The PDK used here is IHP SG13G2 with a modified .lib file: the timing, capacitance and power values were changed, while the .lef, .gds and wire RC files are unchanged. All results below are for the modified .lib, and differ from what the original PDK gives.

**config.mk**
```make
export PLATFORM = ihp-sg13g2
export DESIGN_NAME = riscv_multicycle_controller
export DESIGN_NICKNAME = d
export VERILOG_FILES = /design/src/rtl/riscv_multicycle_controller.sv
export SDC_FILE = /design/constraint.sdc
export NUM_CORES = 1
export LEC_CHECK = 0
export BUFFER_PORTS_ARGS = -buffer_cell sg13g2_buf_4
export CAP_MARGIN = 20
export CORE_AREA = 25 25 88 91
export CTS_BUF_LIST = sg13g2_buf_8
export CTS_CLUSTER_DIAMETER = 200
export DETAILED_ROUTE_END_ITERATION = 10
export DIE_AREA = 0 0 113 116
export LIB_FILES = /design/modified/sg13g2_stdcell_typ_1p20V_25C.lib
export PLACE_DENSITY_LB_ADDON = 0.05
export SLEW_MARGIN = 20
export SYNTH_ARGS = -nofsm -noshare
export SYNTH_HDL_FRONTEND = slang
export SYNTH_SLANG_ARGS = --single-unit
```
**constraint.sdc**
```tcl
create_clock -name clk -period 0.92 [get_ports clk]
set_input_delay 0.046 -clock clk [delete_from_list [all_inputs] [get_ports clk]]
set_output_delay 0.046 -clock clk [all_outputs]
set_load 0.01 [all_outputs]
```
**src/rtl/riscv_multicycle_controller.sv**
```systemverilog
// Microstep control FSM for the multicycle RISC-V datapath.
// One state per clock; every datapath control is decoded combinationally from state and instruction fields.
module riscv_multicycle_controller (
    input  logic       clk,
    input  logic       rst,
    input  logic [6:0] op,
    input  logic [2:0] func3,
    input  logic       func7,
    input  logic       zero,
    output logic       PCWriteEn,
    output logic       AdrSrc,
    output logic       MemWrite,
    output logic       IRWrite,
    output logic       RegWrite,
    output logic [1:0] ResultSrc,
    output logic [1:0] ALUSrcA,
    output logic [1:0] ALUSrcB,
    output logic [2:0] ALUControl,
    output logic [2:0] ImmSrc,
    output logic [3:0] state
);

    typedef enum logic [3:0] {
        S_FETCH    = 4'd0,
        S_DECODE   = 4'd1,
        S_MEMADR   = 4'd2,
        S_MEMREAD  = 4'd3,
        S_MEMWB    = 4'd4,
        S_MEMWRITE = 4'd5,
        S_EXECR    = 4'd6,
        S_EXECI    = 4'd7,
        S_ALUWB    = 4'd8,
        S_BRANCH   = 4'd9,
        S_JAL      = 4'd10,
        S_JALR     = 4'd11,
        S_LUI      = 4'd12
    } state_t;

    localparam logic [6:0] OP_LOAD   = 7'b0000011;
    localparam logic [6:0] OP_STORE  = 7'b0100011;
    localparam logic [6:0] OP_RTYPE  = 7'b0110011;
    localparam logic [6:0] OP_ITYPE  = 7'b0010011;
    localparam logic [6:0] OP_BRANCH = 7'b1100011;
    localparam logic [6:0] OP_JAL    = 7'b1101111;
    localparam logic [6:0] OP_JALR   = 7'b1100111;
    localparam logic [6:0] OP_LUI    = 7'b0110111;

    localparam logic [2:0] ALU_ADD  = 3'b000;
    localparam logic [2:0] ALU_SUB  = 3'b001;
    localparam logic [2:0] ALU_AND  = 3'b010;
    localparam logic [2:0] ALU_OR   = 3'b011;
    localparam logic [2:0] ALU_SLT  = 3'b100;
    localparam logic [2:0] ALU_SLTU = 3'b101;
    localparam logic [2:0] ALU_XOR  = 3'b110;

    localparam logic [2:0] IMM_I = 3'b000;
    localparam logic [2:0] IMM_S = 3'b001;
    localparam logic [2:0] IMM_B = 3'b010;
    localparam logic [2:0] IMM_J = 3'b011;
    localparam logic [2:0] IMM_U = 3'b100;

    localparam logic [1:0] RES_ALUOUT = 2'b00;
    localparam logic [1:0] RES_MDR    = 2'b01;
    localparam logic [1:0] RES_ALURES = 2'b10;
    localparam logic [1:0] RES_IMM    = 2'b11;

    localparam logic [1:0] SRCA_PC    = 2'b00;
    localparam logic [1:0] SRCA_OLDPC = 2'b01;
    localparam logic [1:0] SRCA_A     = 2'b10;

    localparam logic [1:0] SRCB_B     = 2'b00;
    localparam logic [1:0] SRCB_IMM   = 2'b01;
    localparam logic [1:0] SRCB_FOUR  = 2'b10;

    state_t state_q;
    state_t state_d;

    // The sub flag lets EXECI reuse the R-type decode with func7 masked off.
    function automatic logic [2:0] alu_decode(input logic [2:0] f3, input logic sub);
        case (f3)
            3'b000:  alu_decode = sub ? ALU_SUB : ALU_ADD;
            3'b111:  alu_decode = ALU_AND;
            3'b110:  alu_decode = ALU_OR;
            3'b010:  alu_decode = ALU_SLT;
            3'b011:  alu_decode = ALU_SLTU;
            3'b100:  alu_decode = ALU_XOR;
            default: alu_decode = ALU_ADD;
        endcase
    endfunction

    // blt/bge compute SLT, so a zero result means rs1 >= rs2.
    function automatic logic branch_taken(input logic [2:0] f3, input logic z);
        case (f3)
            3'b000:  branch_taken = z;
            3'b001:  branch_taken = !z;
            3'b100:  branch_taken = !z;
            3'b101:  branch_taken = z;
            default: branch_taken = 1'b0;
        endcase
    endfunction

    always_ff @(posedge clk) begin
        if (!rst) begin
            state_q <= S_FETCH;
        end else begin
            state_q <= state_d;
        end
    end

    always_comb begin
        state_d = S_FETCH;
        case (state_q)
            S_FETCH:  state_d = S_DECODE;
            S_DECODE: begin
                case (op)
                    OP_LOAD,
                    OP_STORE:  state_d = S_MEMADR;
                    OP_RTYPE:  state_d = S_EXECR;
                    OP_ITYPE:  state_d = S_EXECI;
                    OP_BRANCH: state_d = S_BRANCH;
                    OP_JAL:    state_d = S_JAL;
                    OP_JALR:   state_d = S_JALR;
                    OP_LUI:    state_d = S_LUI;
                    default:   state_d = S_FETCH;
                endcase
            end
            S_MEMADR:   state_d = (op == OP_STORE) ? S_MEMWRITE : S_MEMREAD;
            S_MEMREAD:  state_d = S_MEMWB;
            S_MEMWB:    state_d = S_FETCH;
            S_MEMWRITE: state_d = S_FETCH;
            S_EXECR:    state_d = S_ALUWB;
            S_EXECI:    state_d = S_ALUWB;
            S_ALUWB:    state_d = S_FETCH;
            S_BRANCH:   state_d = S_FETCH;
            S_JAL:      state_d = S_ALUWB;
            S_JALR:     state_d = S_JAL;
            S_LUI:      state_d = S_FETCH;
            default:    state_d = S_FETCH;
        endcase
    end

    always_comb begin
        PCWriteEn  = 1'b0;
        AdrSrc     = 1'b0;
        MemWrite   = 1'b0;
        IRWrite    = 1'b0;
        RegWrite   = 1'b0;
        ResultSrc  = RES_ALUOUT;
        ALUSrcA    = SRCA_PC;
        ALUSrcB    = SRCB_B;
        ALUControl = ALU_ADD;
        ImmSrc     = IMM_I;
        // Everything reads zero while reset is held, whatever state_q holds.
        if (rst) begin
            case (state_q)
                S_FETCH: begin
                    IRWrite   = 1'b1;
                    PCWriteEn = 1'b1;
                    ALUSrcA   = SRCA_PC;
                    ALUSrcB   = SRCB_FOUR;
                    ResultSrc = RES_ALURES;
                end
                S_DECODE: begin
                    ALUSrcA = SRCA_OLDPC;
                    ALUSrcB = SRCB_IMM;
                    ImmSrc  = (op == OP_JAL) ? IMM_J : IMM_B;
                end
                S_MEMADR: begin
                    ALUSrcA = SRCA_A;
                    ALUSrcB = SRCB_IMM;
                    ImmSrc  = (op == OP_STORE) ? IMM_S : IMM_I;
                end
                S_MEMREAD: begin
                    AdrSrc    = 1'b1;
                    ResultSrc = RES_ALUOUT;
                end
                S_MEMWB: begin
                    ResultSrc = RES_MDR;
                    RegWrite  = 1'b1;
                end
                S_MEMWRITE: begin
                    AdrSrc    = 1'b1;
                    ResultSrc = RES_ALUOUT;
                    MemWrite  = 1'b1;
                end
                S_EXECR: begin
                    ALUSrcA    = SRCA_A;
                    ALUSrcB    = SRCB_B;
                    ALUControl = alu_decode(func3, func7);
                end
                S_EXECI: begin
                    ALUSrcA    = SRCA_A;
                    ALUSrcB    = SRCB_IMM;
                    ImmSrc     = IMM_I;
                    ALUControl = alu_decode(func3, 1'b0);
                end
                S_ALUWB: begin
                    ResultSrc = RES_ALUOUT;
                    RegWrite  = 1'b1;
                end
                S_BRANCH: begin
                    ALUSrcA   = SRCA_A;
                    ALUSrcB   = SRCB_B;
                    ResultSrc = RES_ALUOUT;
                    case (func3)
                        3'b000, 3'b001: ALUControl = ALU_SUB;
                        3'b100, 3'b101: ALUControl = ALU_SLT;
                        default:        ALUControl = ALU_ADD;
                    endcase
                    PCWriteEn = branch_taken(func3, zero);
                end
                S_JAL: begin
                    ResultSrc = RES_ALUOUT;
                    PCWriteEn = 1'b1;
                    ALUSrcA   = SRCA_OLDPC;
                    ALUSrcB   = SRCB_FOUR;
                end
                S_JALR: begin
                    ALUSrcA = SRCA_A;
                    ALUSrcB = SRCB_IMM;
                    ImmSrc  = IMM_I;
                end
                S_LUI: begin
                    ImmSrc    = IMM_U;
                    ResultSrc = RES_IMM;
                    RegWrite  = 1'b1;
                end
                default: begin
                    PCWriteEn = 1'b0;
                end
            endcase
        end
    end

    assign state = state_q;

endmodule
```
**ihp-sg13g2_excerpts/config.mk**
```make
# Some lines of ihp-sg13g2/config.mk
# The design's config.mk overrides what is set with ?=.
export DONT_USE_CELLS += \
sg13g2_lgcp_1 \
sg13g2_sighold \
sg13g2_slgcp_1 \
sg13g2_dfrbp_2
export IO_PLACER_V ?= Metal2
export IO_PLACER_H ?= Metal3
export MIN_ROUTING_LAYER    ?= Metal2
export MAX_ROUTING_LAYER    ?= Metal5
```
**ihp-sg13g2_excerpts/tech.lef**
```lef
# Some lines of ihp-sg13g2/lef/sg13g2_tech.lef
LAYER Metal2
  TYPE ROUTING ;
  DIRECTION VERTICAL ;
  PITCH 0.48 ;
  WIDTH 0.20 ;
END Metal2
LAYER Metal3
  TYPE ROUTING ;
  DIRECTION HORIZONTAL ;
  PITCH 0.42 ;
  WIDTH 0.20 ;
END Metal3
LAYER Metal4
  TYPE ROUTING ;
  DIRECTION VERTICAL ;
  PITCH 0.48 ;
  WIDTH 0.20 ;
END Metal4
LAYER Metal5
  TYPE ROUTING ;
  DIRECTION HORIZONTAL ;
  PITCH 0.42 ;
  WIDTH 0.20 ;
END Metal5
# Some lines of ihp-sg13g2/lef/sg13g2_stdcell.lef
SITE CoreSite
  CLASS CORE ;
  SIZE 0.48 BY 3.78 ;
END CoreSite
```
**ihp-sg13g2_excerpts/setRC.tcl**
```tcl
# Some lines of ihp-sg13g2/setRC.tcl
# kohm/um and pF/um, for estimates until the routed wires are extracted.
set_layer_rc -layer Metal2 -resistance 2.53519E-03 -capacitance 1.69121E-04
set_layer_rc -layer Metal3 -resistance 1.54329E-03 -capacitance 1.82832E-04
set_layer_rc -layer Metal4 -resistance 6.31424E-04 -capacitance 1.66454E-04
set_layer_rc -layer Metal5 -resistance 6.84051E-04 -capacitance 8.57431E-05
set_wire_rc -signal -resistance 2.07259E-03 -capacitance 1.73072E-04
set_wire_rc -clock -resistance 2.48603E-03 -capacitance 1.44812E-04
```
**ihp-sg13g2_excerpts/modified/cells.lib**
```liberty
/* Modified .lib (not the original IHP SG13G2 values) */
/* An excerpt, not the whole library; the values are the modified ones that the flow read. Cells:
   for some kinds of gate, the type with the most total area after synthesis. It also covers part of
   the worst setup path after synthesis. Some of that path's arcs have their delay table, with only
   the index points near the path's slews and loads. Of an arc's conditions, only those that set its
   delay on the path are kept. Further tables are examples, with their first few index points only.
   Everything else is left out. */
/* /design/modified/sg13g2_stdcell_typ_1p20V_25C.lib (modified) */
library (sg13g2_stdcell_typ_1p20V_25C) {
  delay_model : table_lookup;
  capacitive_load_unit (1,pf);
  leakage_power_unit : "1pW";
  time_unit : "1ns";
  voltage_unit : "1V";
  nom_voltage : 1.2;
  power_lut_template (POWER_7x7ds1) {
    variable_1 : input_transition_time;
    variable_2 : total_output_net_capacitance;
  }
  lu_table_template (TIMING_DELAY_7x7ds1) {
    variable_1 : input_net_transition;
    variable_2 : total_output_net_capacitance;
  }
  power_lut_template (passive_POWER_7x1ds1) {
    variable_1 : input_transition_time;
  }
  cell (sg13g2_a21oi_1) {
    area : 9.072;
    cell_leakage_power : 161.413;
    pin (Y) {
      direction : "output";
      function : "!((A1*A2)+B1)";
    }
    pin (A1) {
      direction : "input";
      capacitance : 0.00328517;
    }
    pin (A2) {
      direction : "input";
      capacitance : 0.00332394;
    }
    pin (B1) {
      direction : "input";
      capacitance : 0.00313734;
    }
  }
  cell (sg13g2_a221oi_1) {
    area : 14.5152;
    pin (Y) {
      direction : "output";
      function : "!((A1*A2)+(B1*B2)+C1)";
      timing () {
        related_pin : "A2";
        timing_sense : negative_unate;
        timing_type : combinational;
        when : "(A1 * B1 * !B2 * !C1)";
        cell_rise (TIMING_DELAY_7x7ds1) {
          index_1 ("0.0186, 0.0966");
          index_2 ("0.001, 0.0234");
          values ( \
            "0.0925244, 0.248258", \
            "0.116133, 0.272846" \
          );
        }
      }
    }
    pin (A1) {
      direction : "input";
      capacitance : 0.00323354;
    }
    pin (A2) {
      direction : "input";
      capacitance : 0.00327269;
    }
    pin (B1) {
      direction : "input";
      capacitance : 0.00318774;
    }
    pin (B2) {
      direction : "input";
      capacitance : 0.00329244;
    }
    pin (C1) {
      direction : "input";
      capacitance : 0.00311293;
    }
  }
  cell (sg13g2_and2_1) {
    area : 9.072;
    cell_leakage_power : 210.543;
    pin (X) {
      direction : "output";
      function : "(A*B)";
      timing () {
        related_pin : "A";
        timing_sense : positive_unate;
        timing_type : combinational;
        cell_rise (TIMING_DELAY_7x7ds1) {
          index_1 ("0.0186, 0.0966");
          index_2 ("0.001, 0.0234, 0.039");
          values ( \
            "0.0411044, 0.0837508, 0.110847", \
            "0.0610621, 0.104312, 0.131361" \
          );
        }
      }
    }
    pin (A) {
      direction : "input";
      capacitance : 0.00272054;
    }
    pin (B) {
      direction : "input";
      capacitance : 0.00271365;
    }
  }
  cell (sg13g2_buf_4) {
    area : 14.5152;
    pin (X) {
      direction : "output";
      function : "A";
      timing () {
        related_pin : "A";
        timing_sense : positive_unate;
        timing_type : combinational;
        cell_fall (TIMING_DELAY_7x7ds1) {
          index_1 ("0.0186, 0.0966");
          index_2 ("0.001, 0.0936");
          values ( \
            "0.0499557, 0.101317", \
            "0.0798761, 0.132044" \
          );
        }
      }
    }
    pin (A) {
      direction : "input";
      capacitance : 0.00444258;
    }
  }
  cell (sg13g2_buf_8) {
    area : 23.5872;
    cell_leakage_power : 1267.62;
    pin (X) {
      direction : "output";
      function : "A";
    }
    pin (A) {
      direction : "input";
      capacitance : 0.0102789;
    }
  }
  cell (sg13g2_dfrbpq_1) {
    area : 48.9888;
    cell_leakage_power : 638.145;
    pin (Q) {
      direction : "output";
      function : "IQ";
      timing () {
        related_pin : "CLK";
        timing_sense : non_unate;
        timing_type : rising_edge;
        cell_fall (TIMING_DELAY_7x7ds1) {
          index_1 ("0.0186, 0.0966, 0.174");
          index_2 ("0.001, 0.0234");
          values ( \
            "0.0941138, 0.127562", \
            "0.117055, 0.15058", \
            "0.132478, 0.165985" \
          );
        }
      }
    }
    pin (CLK) {
      direction : "input";
      capacitance : 0.00373907;
      internal_power () {
        rise_power (passive_POWER_7x1ds1) {
          index_1 ("0.0186, 0.0966, 0.174");
          values ( \
            "0.0145818, 0.0140719, 0.0141067" \
          );
        }
      }
    }
    pin (D) {
      direction : "input";
      capacitance : 0.00191649;
    }
    pin (RESET_B) {
      direction : "input";
      capacitance : 0.00686699;
    }
    ff (IQ,IQN) {
      clear : "RESET_B'";
      clocked_on : "CLK";
      next_state : "D";
    }
  }
  cell (sg13g2_inv_1) {
    area : 5.4432;
    cell_leakage_power : 112.776;
    pin (Y) {
      direction : "output";
      function : "!(A)";
      timing () {
        related_pin : "A";
        timing_sense : negative_unate;
        timing_type : combinational;
        cell_rise (TIMING_DELAY_7x7ds1) {
          index_1 ("0.0186, 0.0966");
          index_2 ("0.001, 0.0234, 0.039");
          values ( \
            "0.0125445, 0.0517871, 0.0781636", \
            "0.0242984, 0.0777012, 0.105129" \
          );
        }
      }
    }
    pin (A) {
      direction : "input";
      capacitance : 0.00369901;
    }
  }
  cell (sg13g2_nand2b_1) {
    area : 9.072;
    cell_leakage_power : 178.779;
    pin (Y) {
      direction : "output";
      function : "!(!A_N*B)";
      timing () {
        related_pin : "A_N";
        timing_sense : positive_unate;
        timing_type : combinational;
        cell_fall (TIMING_DELAY_7x7ds1) {
          index_1 ("0.0186, 0.0966");
          index_2 ("0.001, 0.0234");
          values ( \
            "0.0651563, 0.165033", \
            "0.0986524, 0.199146" \
          );
        }
      }
      internal_power () {
        related_pin : "B";
        rise_power (POWER_7x7ds1) {
          index_1 ("0.0186, 0.0966");
          index_2 ("0.001, 0.0234, 0.039");
          values ( \
            "0.00193523, 0.00208026, 0.00205545", \
            "0.00179819, 0.00195532, 0.0019782" \
          );
        }
      }
    }
    pin (A_N) {
      direction : "input";
      capacitance : 0.00244398;
    }
    pin (B) {
      direction : "input";
      capacitance : 0.00329765;
    }
  }
  cell (sg13g2_nor2_1) {
    area : 7.2576;
    cell_leakage_power : 135.165;
    pin (Y) {
      direction : "output";
      function : "!(A+B)";
      timing () {
        related_pin : "B";
        timing_sense : negative_unate;
        timing_type : combinational;
        cell_fall (TIMING_DELAY_7x7ds1) {
          index_1 ("0.0966, 0.174, 0.3294");
          index_2 ("0.001, 0.0234");
          values ( \
            "0.0319654, 0.0886379", \
            "0.0403623, 0.114076", \
            "0.0509632, 0.152114" \
          );
        }
      }
      internal_power () {
        related_pin : "B";
        rise_power (POWER_7x7ds1) {
          index_1 ("0.0186, 0.0966, 0.174");
          index_2 ("0.001, 0.0234, 0.039");
          values ( \
            "0.00349966, 0.00415423, 0.00415816", \
            "0.00336897, 0.00375739, 0.00381304", \
            "0.00361038, 0.00372274, 0.00375257" \
          );
        }
      }
    }
    pin (A) {
      direction : "input";
      capacitance : 0.00437858;
    }
    pin (B) {
      direction : "input";
      capacitance : 0.00420345;
    }
  }
  cell (sg13g2_o21ai_1) {
    area : 9.072;
    cell_leakage_power : 197.558;
    pin (Y) {
      direction : "output";
      function : "!((A1+A2)*B1)";
      timing () {
        related_pin : "A1";
        timing_sense : negative_unate;
        timing_type : combinational;
        cell_rise (TIMING_DELAY_7x7ds1) {
          index_1 ("0.0186, 0.0966");
          index_2 ("0.001, 0.0234");
          values ( \
            "0.0421101, 0.140885", \
            "0.0600694, 0.1613" \
          );
        }
      }
    }
    pin (A1) {
      direction : "input";
      capacitance : 0.00421444;
    }
    pin (A2) {
      direction : "input";
      capacitance : 0.00417575;
    }
    pin (B1) {
      direction : "input";
      capacitance : 0.00401204;
    }
  }
  cell (sg13g2_or2_1) {
    area : 9.072;
    cell_leakage_power : 281.493;
    pin (X) {
      direction : "output";
      function : "(A+B)";
      timing () {
        related_pin : "A";
        timing_sense : positive_unate;
        timing_type : combinational;
        cell_rise (TIMING_DELAY_7x7ds1) {
          index_1 ("0.0186, 0.0966, 0.174");
          index_2 ("0.001, 0.0234");
          values ( \
            "0.0326927, 0.0709578", \
            "0.0542476, 0.0928162", \
            "0.0681483, 0.107221" \
          );
        }
      }
    }
    pin (A) {
      direction : "input";
      capacitance : 0.00325875;
    }
    pin (B) {
      direction : "input";
      capacitance : 0.0030322;
    }
  }
  cell (sg13g2_tiehi) {
    area : 7.2576;
    cell_leakage_power : 87.0991;
    pin (L_HI) {
      direction : "output";
      function : "1";
    }
  }
  cell (sg13g2_xnor2_1) {
    area : 14.5152;
    cell_leakage_power : 424.592;
    pin (Y) {
      direction : "output";
      function : "!(A^B)";
      timing () {
        related_pin : "A";
        timing_sense : non_unate;
        timing_type : combinational;
        cell_rise (TIMING_DELAY_7x7ds1) {
          index_1 ("0.0186, 0.0966");
          index_2 ("0.001, 0.0234");
          values ( \
            "0.0391652, 0.134219", \
            "0.0589952, 0.15738" \
          );
        }
      }
    }
    pin (A) {
      direction : "input";
      capacitance : 0.00640884;
    }
    pin (B) {
      direction : "input";
      capacitance : 0.00580067;
    }
  }
}
```
(results with the modified .lib)
[Cells and area after synthesis, for the excerpt's cell types]
Instances and area
  dfrbpq_1: number 4, area 196.0 um2
  nand2b_1: number 10, area 90.7 um2
  nor2_1: number 12, area 87.1 um2
  a21oi_1: number 9, area 81.6 um2
  xnor2_1: number 5, area 72.6 um2
  o21ai_1: number 7, area 63.5 um2
  and2_1: number 6, area 54.4 um2
  buf_8: number 2, area 47.2 um2
  inv_1: number 6, area 32.7 um2
  a221oi_1: number 2, area 29.0 um2
  or2_1: number 2, area 18.1 um2
  buf_4: number 1, area 14.5 um2
  tiehi: number 1, area 7.3 um2
  types not in the excerpt (14): number 35, area 353.8 um2
  all cells: number 102, area 1148.5 um2

[Slew, load and delay along the worst setup path after synthesis]
No wires, ideal clock.
Start of the path
  path type: reg-to-output
  clock arrival at the launching flip-flop: 0.0000 ns
Arcs
  dfrbpq_1: timing arc CLK->Q, edges rise->fall, input transition 0.0000 ns, load capacitance 0.0142 pF, cell delay 0.1084 ns
  buf_4: timing arc A->X, edges fall->fall, input transition 0.0320 ns, load capacitance 0.0396 pF, cell delay 0.0766 ns
  nand2b_1: timing arc A_N->Y, edges fall->fall, input transition 0.0358 ns, load capacitance 0.0148 pF, cell delay 0.1343 ns
  nor3_1: timing arc B->Y, edges fall->rise, input transition 0.1065 ns, load capacitance 0.0109 pF, cell delay 0.1397 ns
  nor2_1: timing arc B->Y, edges rise->fall, input transition 0.1322 ns, load capacitance 0.0032 pF, cell delay 0.0422 ns
  a221oi_1: timing arc A2->Y, edges fall->rise, input transition 0.0285 ns, load capacitance 0.0100 pF, cell delay 0.1582 ns
At the end point
  data arrival time: 0.6593 ns
  data required time: 0.8740 ns
  slack: 0.2147 ns

(results with the modified .lib)
==> results.cfg <==
[grt]
antenna_found_initial = 0
use_metal3 = 0.06775
grt_pass1_wl_um = 5486
use_metal4 = 0
busiest_layer = Metal2
grt_max_degree = 9
overflow = 0
grt_use_total = 0.03843
grt_pass1_vias = 852
use_metal2 = 0.08755

[worst_setup_path]
cp-start-kind = register
crit_chain = buf_1 > nor2_1 > nand2_1 > nor3_1 > buf_4
r2r_cells = 5
cp.arrival_ps = 800
path_buf_inv = 2
slowest_delay_ps = 130
cp_slowest_cell = buf_1
cp.required_ps = 870
critPathCaptureType = output pin
path_delay_family = simple AND/OR/NAND/NOR gates
path_max_fanout = 7
reg2reg_slack_ps = 220
rr_endpoint = state[3]
critPathKind = reg2out
cp.depth = 5
reg2reg_from = state[1]

[synth]
ys_ff_latch = 4
synth_top_area_frac = 0.1706
synth.area.top_cells = dfrbpq_1 (17%), nand2b_1 (7.9%), nor2_1 (7.6%), a21oi_1 (7.1%), xnor2_1 (6.3%)
yosysSeqAreaShare = 0.1706
yosysTopAreaCell = dfrbpq_1
synth_ff_type = dfrbpq_1
synth_most_common_cell = nor2_1
synth_area_um2 = 1149
ys_types = 27
synth_area_per_cell_um2 = 11.26
yosysWarnings = 1
ys_top_cells_by_count = nor2_1 (12), nand2b_1 (10), a21oi_1 (9)
syn_inst = 102

[timing]
setup_tns_ps = 0
fin_crit_sh = 0.9157
clock-skew-final_ps = 2.056
slew_headroom = 0.9396
drv_fanout = 0
setup_viol = 0
maxSlewViolCount = 0
period_minus_slack_ps = 842.5
hold_violations = 0
fmaxAchievable_mhz = 1187
rsz0062_at_grt = false
worst_slew_pin_slew_ps = 151.3

[floorplan]
coreArea_um2 = 4010
die_w_um = 113
die_h_um = 116
dieArea_um2 = 13110
start_util = 0.2864
row_count = 17
tapCellCount = 0
io_pins = 35

[worst_hold_path]
hold_start = op[3]
worstHoldPathCells = 3
worstHoldPathType = in2reg
holdPathEnd = state[3]

[finish]
drive_gt1_frac = 0.2877
ff_latch_area_um2 = 196.0
multi_input_area_um2 = 851.0
nets = 162
insertedDiodeCount = 0
utilization = 0.4321
areaGrowthSynthToFinish_pct = 50.87
largest_reg_flops = 4
fillers = 260

[power]
p_switching_w = 0.0002109
seqPwrFrac = 0.311
p_leak_nw = 236.7
powerDensity_nw_per_um2 = 619.5
p_comb_frac = 0.267
peakVddDrop_uv = 5184
switching_share = 0.1965
internal_power_w = 0.0008623
clockPowerShare = 0.422

[place]
dp.final_hpwl_um = 3010
numPortBuffers = 34
gp_congestion = 0.5250

[route]
drtIter0Drc = 62
routed_wl_um = 3572
num_vias = 812
routedWlPerCell_um = 24.47
vias_per_cell = 5.562
drt-pass1-iter-count = 4
ant_nets = 0
drc_errors = 0

[clocking]
cts_sinks = 4
clk_pin_slew_ps = 20
numCtsBuffers = 3
clock_latency_ps = 100
cts-root-buf = buf_8
h-tree-depth = 1
cts_tree = done
cts.path.max_buffers = 2
hold_buffers = 0

[job]
maxCapViolCount = 0

[status]
status = completed
-- how the worst max path moves through the flow --
stage / from / end / slack [ps]
2_1_floorplan: state[2] / ALUControl[0] / 210
3_3_place_gp: state[0] / ALUControl[0] / 180
3_5_place_dp: state[0] / ALUControl[0] / 160
4_1_cts: state[0] / ALUControl[0] / 50
5_1_grt: state[1] / MemWrite / 7
6_report: state[1] / MemWrite / 80
-- kinds of logic after synthesis --
kind of cell              Yosys count  synth area share
xor gates and xnor gates            5           0.06319
AOI/OAI and AO/OA                  19            0.1611
other                               1          0.006319
buffers and inverters              10           0.08847
DFF                                 4            0.1706
and+or+nand+nor                    63            0.5103
-- per-layer routing --
| layer | wire [um] | vias up | share of wire |
|---|---|---|---|
| Metal1 | - | 440 | - |
| Metal2 | 1691 | 364 | 0.47 |
| Metal3 | 1832 | 8 | 0.51 |
| Metal4 | 48 | 0 | 0.013 |
| Metal5 | 0 | - | 0 |
-- cell usage in the layout, fill, tap and decap left out --
master    netlist  routed
inv_1           6       6
nor2b_2         1       1
a21oi_1         9       9
a221oi_1        2       2
and4_1          1       1
and2_1          6       6
nand4_1         1       1
a22oi_1         1       1
buf_2           0       1
buf_8           2       3
nand2_1         7       7
nor3_1          6       5
dfrbpq_1        4       4
nor3_2          0       1
nor4_2          1       1
nand3_1         5       5
or2_1           2       2
and3_1          3       3
nand2b_1       10      10
nand3b_1        3       3
buf_1           1       7
buf_4           1      34
nor2_1         12      12
xnor2_1         5       5
nor2b_1         3       3
nor4_1          1       1
tiehi           1       4
or2_2           1       1
o21ai_1         7       7
-- layout make-up --
type                            count  share of cell area
Multi-Input combinational cell     87              0.4911
Tie cell                            4             0.01675
Inverter                            6             0.01885
Sequential cell                     4              0.1131
Clock buffer                        3             0.04084
Timing Repair Buffer               42              0.3194
-- per-stage QoR --
step	power [W]	setup slack, ps	cell area, um2	std cells	hold slack [ps]
after detailed placement	0.0006235	159.3	1655	143	250.6
final	0.001074	77.54	1733	146	139.9
after CTS	0.001080	51.42	1725	146	148.2
after floorplan	0.0004795	214.7	1170	105	143.6
after global routing	0.001114	7.014	1733	146	160.0
after global placement	0.0006241	175.7	1655	143	248.2
-- power groups by stage --
| stage | sequential, W | combinational, W | clock, W |
|---|---|---|---|
| floorplan | 0.000335 | 0.000145 | 0 |
| global placement | 0.000336 | 0.000289 | 0 |
| detailed placement | 0.000336 | 0.000288 | 0 |
| CTS | 0.000334 | 0.000289 | 0.000457 |
| global route | 0.000336 | 0.000311 | 0.000467 |
| finish | 0.000334 | 0.000287 | 0.000453 |
-- tightest hold or removal path, cell delays in order --
cell	delay [ps]
buf_4	50
a22oi_1	80
o21ai_1	40
-- what timing repair did --
action                     in CTS  in global routing
setup endpoints to repair       0                  2
setup buffers                   0                  0
gates resized for setup         0                  1
Power figures use the tool's default switching activity.
